<file path="config.mk">
export PLATFORM = ihp-sg13g2
export DESIGN_NAME = ttc_cmd_serializer
export DESIGN_NICKNAME = d
export VERILOG_FILES = /design/src/rtl/ttc_cmd_serializer.sv
export SDC_FILE = /design/constraint.sdc
export NUM_CORES = 1
export LEC_CHECK = 0
export CAP_MARGIN = 20
export CORE_MARGIN = 22
export CORE_UTILIZATION = 40
export CTS_CLUSTER_DIAMETER = 200
export CTS_CLUSTER_SIZE = 8
export DETAILED_ROUTE_END_ITERATION = 7
export DONT_BUFFER_PORTS = 1
export SLEW_MARGIN = 10
export SYNTH_ARGS = -nofsm -noshare
export SYNTH_HDL_FRONTEND = slang
export SYNTH_SLANG_ARGS = --single-unit
</file>
<file path="constraint.sdc">
create_clock -name clk -period 1.15 [get_ports clk]
set_input_delay 0.23 -clock clk [delete_from_list [all_inputs] [get_ports clk]]
set_output_delay 0.23 -clock clk [all_outputs]
set_load 0.01 [all_outputs]
</file>
<file path="src/rtl/ttc_cmd_serializer.sv">
// RD53B TTC command-stream serializer: 16-bit frames out MSB-first,
// idle fill and periodic sync. Ports: clk, reset_n, enable, frame_data/valid/ready, ser_ttc_data, frame_start, sync_sent, busy.
module ttc_cmd_serializer #(
  parameter int          SYNC_INTERVAL = 32,
  parameter logic [15:0] SYNC_WORD     = 16'h817E,
  parameter logic [15:0] IDLE_WORD     = 16'hAAAA
) (
  input  logic        clk,
  input  logic        reset_n,
  input  logic        enable,
  input  logic [15:0] frame_data,
  input  logic        frame_valid,
  output logic        frame_ready,
  output logic        ser_ttc_data,
  output logic        frame_start,
  output logic        sync_sent,
  output logic        busy
);

  localparam int SCW = $clog2(SYNC_INTERVAL);
  localparam logic [SCW-1:0] SYNC_LAST = SCW'(SYNC_INTERVAL - 1);

  localparam logic [0:0] ST_DIS = 1'b0;
  localparam logic [0:0] ST_RUN = 1'b1;

  logic [0:0]     state_q, state_d;
  logic [15:0]    sreg_q, sreg_d;
  logic [3:0]     bit_cnt_q, bit_cnt_d;
  logic [SCW-1:0] sync_cnt_q, sync_cnt_d;
  logic           frame_start_q, frame_start_d;
  logic           sync_sent_q, sync_sent_d;

  logic        last_bit;
  logic        sync_due;
  logic        load;
  logic [15:0] load_word;

  assign last_bit = (bit_cnt_q == 4'd15);
  assign sync_due = (sync_cnt_q == SYNC_LAST);

  always_comb begin
    state_d       = state_q;
    sreg_d        = sreg_q;
    bit_cnt_d     = bit_cnt_q;
    sync_cnt_d    = sync_cnt_q;
    frame_start_d = 1'b0;
    sync_sent_d   = 1'b0;
    load          = 1'b0;
    load_word     = IDLE_WORD;

    case (state_q)
      ST_DIS: begin
        sreg_d    = '0;
        bit_cnt_d = '0;
        if (enable) begin
          load      = 1'b1;
          load_word = SYNC_WORD;
          state_d   = ST_RUN;
        end
      end
      ST_RUN: begin
        sreg_d    = {sreg_q[14:0], 1'b0};
        bit_cnt_d = bit_cnt_q + 4'd1;
        if (last_bit) begin
          // Disable only takes effect here, so the
          // frame in flight always completes.
          if (!enable) begin
            state_d   = ST_DIS;
            sreg_d    = '0;
            bit_cnt_d = '0;
          end else begin
            load = 1'b1;
            if (sync_due)
              load_word = SYNC_WORD;
            else if (frame_valid)
              load_word = frame_data;
            else
              load_word = IDLE_WORD;
          end
        end
      end
      default: state_d = ST_DIS;
    endcase

    if (load) begin
      sreg_d        = load_word;
      bit_cnt_d     = '0;
      frame_start_d = 1'b1;
      // A user-supplied sync word also restarts the interval.
      if (load_word == SYNC_WORD) begin
        sync_cnt_d  = '0;
        sync_sent_d = 1'b1;
      end else begin
        sync_cnt_d  = sync_cnt_q + SCW'(1);
      end
    end
  end

  always_ff @(posedge clk or negedge reset_n) begin
    if (!reset_n) begin
      state_q       <= ST_DIS;
      sreg_q        <= '0;
      bit_cnt_q     <= '0;
      sync_cnt_q    <= '0;
      frame_start_q <= 1'b0;
      sync_sent_q   <= 1'b0;
    end else begin
      state_q       <= state_d;
      sreg_q        <= sreg_d;
      bit_cnt_q     <= bit_cnt_d;
      sync_cnt_q    <= sync_cnt_d;
      frame_start_q <= frame_start_d;
      sync_sent_q   <= sync_sent_d;
    end
  end

  assign frame_ready  = (state_q == ST_RUN) & last_bit
                      & enable & ~sync_due;
  assign ser_ttc_data = sreg_q[15];
  assign frame_start  = frame_start_q;
  assign sync_sent    = sync_sent_q;
  assign busy         = (state_q == ST_RUN);

endmodule

</file>
==> impl_results.md <==
- Fin cells: 163
- Final period util: 100%
- CP max stage cell: dfrbpq_1
- Num rows: 19
- Critical-path cell list: and4_1, nand3_1, nand2b_2, inv_2, buf_8
- Pwr dens: 1020 mW/mm2
- Max IR drop VDD: 0.00763 V
- Via/cell ratio: 6.19
- Number of I/O pins: 25
- RSZ-0062 raised after global routing: true
- Initial antenna violation count: 0
- Die extent in y: 120 um
- Largest net degree at the start of global routing: 29
- Most used flip-flop cell after synthesis: dfrbpq_1
- Worst reg-to-reg setup slack: 0.02 ns
- XOR/XNOR Fraction of Synth Area: 1.89%
- CTS clk-pin slew, worst paths: 0.05 ns
- Fmax: 0.869 GHz
- Initial Util: 42.5%
- Mux contribution to synthesized area: 2.37%
- Yosys reg bits: 28
- Final Max Slew Viols: 0
- CP Max Fanout: 2
- I/O Buffers: 0
- CTS Sinks: 28
- Fraction of layout cells with a size suffix above 1: 10.4%
- Int Pwr: 2.12 mW
- Total CTS buffers: 5
- Launching point of the worst reg2reg path: bit_cnt_q[3]
- WS Path Type: register to output pin
- Total negative setup slack: -0.000913 ns
- TritonRoute pass-1 iters: 4
- Clock power frac: 13.5%
- Vias after detailed routing: 1009
- Cells on worst reg2reg path: 7
- Top cells by area, synth: dfrbpq_1 (60%), o21ai_1 (7.9%), nand2_1 (6.3%)
- Cell variety after synth: 23
- Status: finished with violations
- Final setup margin: -0.000913 ns
- Switching Share: 20.6%
- Max cap viols: 0
- Hold_buf cts: 0
- Type of origin of the critical path: register
- Largest family of logic cells by synthesized area: simple AND/OR/NAND/NOR gates
- Layout area overhead: 14.1%
- DRT iter0 DRCs: 53
- Post-synth top area share: 59.7%
- Simple-Gate Fraction of Synth Area: 18.6%
- Failing checks: negative setup slack
- Post-Syn Nets: 151
- Max incr delay on CP: 0.19 ns
- Placer Congestion: 0.498
- Fill count: 324
- Antenna Nets Post-Route: 0
- Post-Synthesis Cells: 131
- R2r endpoint: sync_cnt_q[3]
- Tap Count: 0
- Leak: 185 nW
- Most frequent cell after synthesis: dfrbpq_1
- Chip width: 120 um
- Top cells by count, synth: dfrbpq_1 (28), nand2_1 (20), o21ai_1 (20)
- Drt total wl: 4360 um
- Nets: 185
- Post-DP HPWL: 3370 um
- Crit path DAT: 0.92 ns
- Total track usage: 4.39%
- Least-Margin Pin Slew: 0.211 ns
- Worst-case clock buffer depth: 2
- Hold Vio Cnt, Final: 0
- Psw: 0.548 mW
- Slew margin rel.: 91.6%
- Design Power: 2.67 mW
- Synth Warn #: 1
- Die Area: 0.0144 mm2
- Post-synthesis sequential area ratio: 59.7%
- Core Area: 0.00541 mm2
- Max-fanout violation count: 0
- Clock Latency Late Sink: 0.19 ns
- Area fraction in compound gates after synthesis: 14.0%
- Worst Setup End Kind: output pin
- Share of power burned in combinational logic: 18.6%
- Syn Std Cell Area: 0.00230 mm2
- Remaining Overflow, GRT: 0
- Wire length of the first global-routing pass: 6730 um
- # placed instances: 148
- # diodes: 0
- Cell taking the most area after synthesis: dfrbpq_1
- Final setup vio count: 1
- Clk root buf: buf_4
- DRC: 0
- DR WL/cell: 26.7 um
- Fin crit period: 1.15 ns
- Worst Hold Class: primary input to async pin
- Clock Skews: 0.00612 ns
- Vias in the first global route: 1036
- H-Tree Level Count: 2
- Critical path required time: 0.92 ns
- Reg power frac: 67.9%
- CTS tree: built
- Mean Syn Cell Area: 17.5 um2
## cells by family after synthesis
group,Yosys count
AOI/OAI and AO/OA,35
DFF,28
and+or+nand+nor,49
muxes,3
xor gates and xnor gates,3
buffers and inverters,13
## through the flow
stage / hold WS (ns) / instance area, um2 / worst slack (ns) / utilization [%]
3_3_place_gp: 0.254 / 2440 / -0.0324 / 45.1
6_report: 0.130 / 2620 / -0.000913 / 48.5
4_1_cts: 0.133 / 2550 / -0.0176 / 47.1
5_1_grt: 0.126 / 2620 / -0.0599 / 48.5
3_5_place_dp: 0.259 / 2440 / -0.0574 / 45.1
2_1_floorplan: 0.251 / 2300 / 0.00684 / -
## routing by layer
| metal | track usage [%] | wire [um] | share of wire [%] | up-vias |
|---|---|---|---|---|
| Metal1 | - | - | - | 532 |
| Metal4 | 0 | 55 | 1.3 | 0 |
| Metal5 | 0 | 0 | 0 | - |
| Metal2 | 12.2 | 2520 | 58 | 463 |
| Metal3 | 6.17 | 1780 | 41 | 14 |
## sequential cells by signal, indices dropped and copies added, names as in the netlist
signal,count
sync_sent,1
frame_start,1
busy,1
bit_cnt_q,4
sreg_q,16
sync_cnt_q,5
## power by group through the flow
| stage | clock (mW) | combinational (mW) | sequential [mW] |
|---|---|---|---|
| floorplan | 0 | 0.277 | 1.83 |
| global placement | 0 | 0.436 | 1.82 |
| detailed placement | 0 | 0.458 | 1.83 |
| CTS | 0.364 | 0.476 | 1.81 |
| global route | 0.397 | 0.563 | 1.82 |
| finish | 0.359 | 0.496 | 1.81 |
## what timing repair did
| item | CTS | global route |
|---|---|---|
| endpoints found under the setup margin | 8 | 14 |
| gates resized for setup | 3 | 5 |
| hold endpoints to repair | 0 | 0 |
| setup buffers | 3 | 7 |
| pin swaps | 3 | 6 |
## layout by cell type (no fill, tap or decap), drive strengths merged
master and instances:
nand4 1, and4 4, o21ai 20, a22oi 1, and2 2, inv 10
nor2b 3, mux2 3, nor3 1, a21oi 13, a21o 1, nand2b 1
or2 2, xor2 2, nor2 10, nand3 3, buf 35, xnor2 1
or3 1, dfrbpq 28, nand2 20, or4 1
## critical path: cells and delay by family (launching register included)
| family | cells | cell delay [ns] |
|---|---|---|
| AND/OR/NAND/NOR | 3 | 0.42 |
| flip-flops | 1 | 0.19 |
| buffers and inverters | 2 | 0.12 |
## cell type report
| class | instances | area, um2 | area share (%) |
|---|---|---|---|
| flip-flops and latches | 28 | 1380 | 52.5 |
| multi-input cells | 90 | 856 | 32.6 |
| repair buffers | 30 | 261 | 9.96 |
| clock buffers | 5 | 72.6 | 2.77 |
| inverters | 10 | 56.2 | 2.14 |
## how the worst max path moves through the flow
stage / endpoint / cells past startpoint / startpoint
after global placement: sync_sent / 5 / frame_valid
after detailed placement: sync_sent / 5 / frame_valid
after floorplan: sync_cnt_q[0] / 6 / bit_cnt_q[1]
after global routing: frame_ready / 5 / bit_cnt_q[2]
final: frame_ready / 5 / bit_cnt_q[0]
after CTS: frame_ready / 5 / bit_cnt_q[2]
Note: power is estimated with default switching activity, not from simulation.
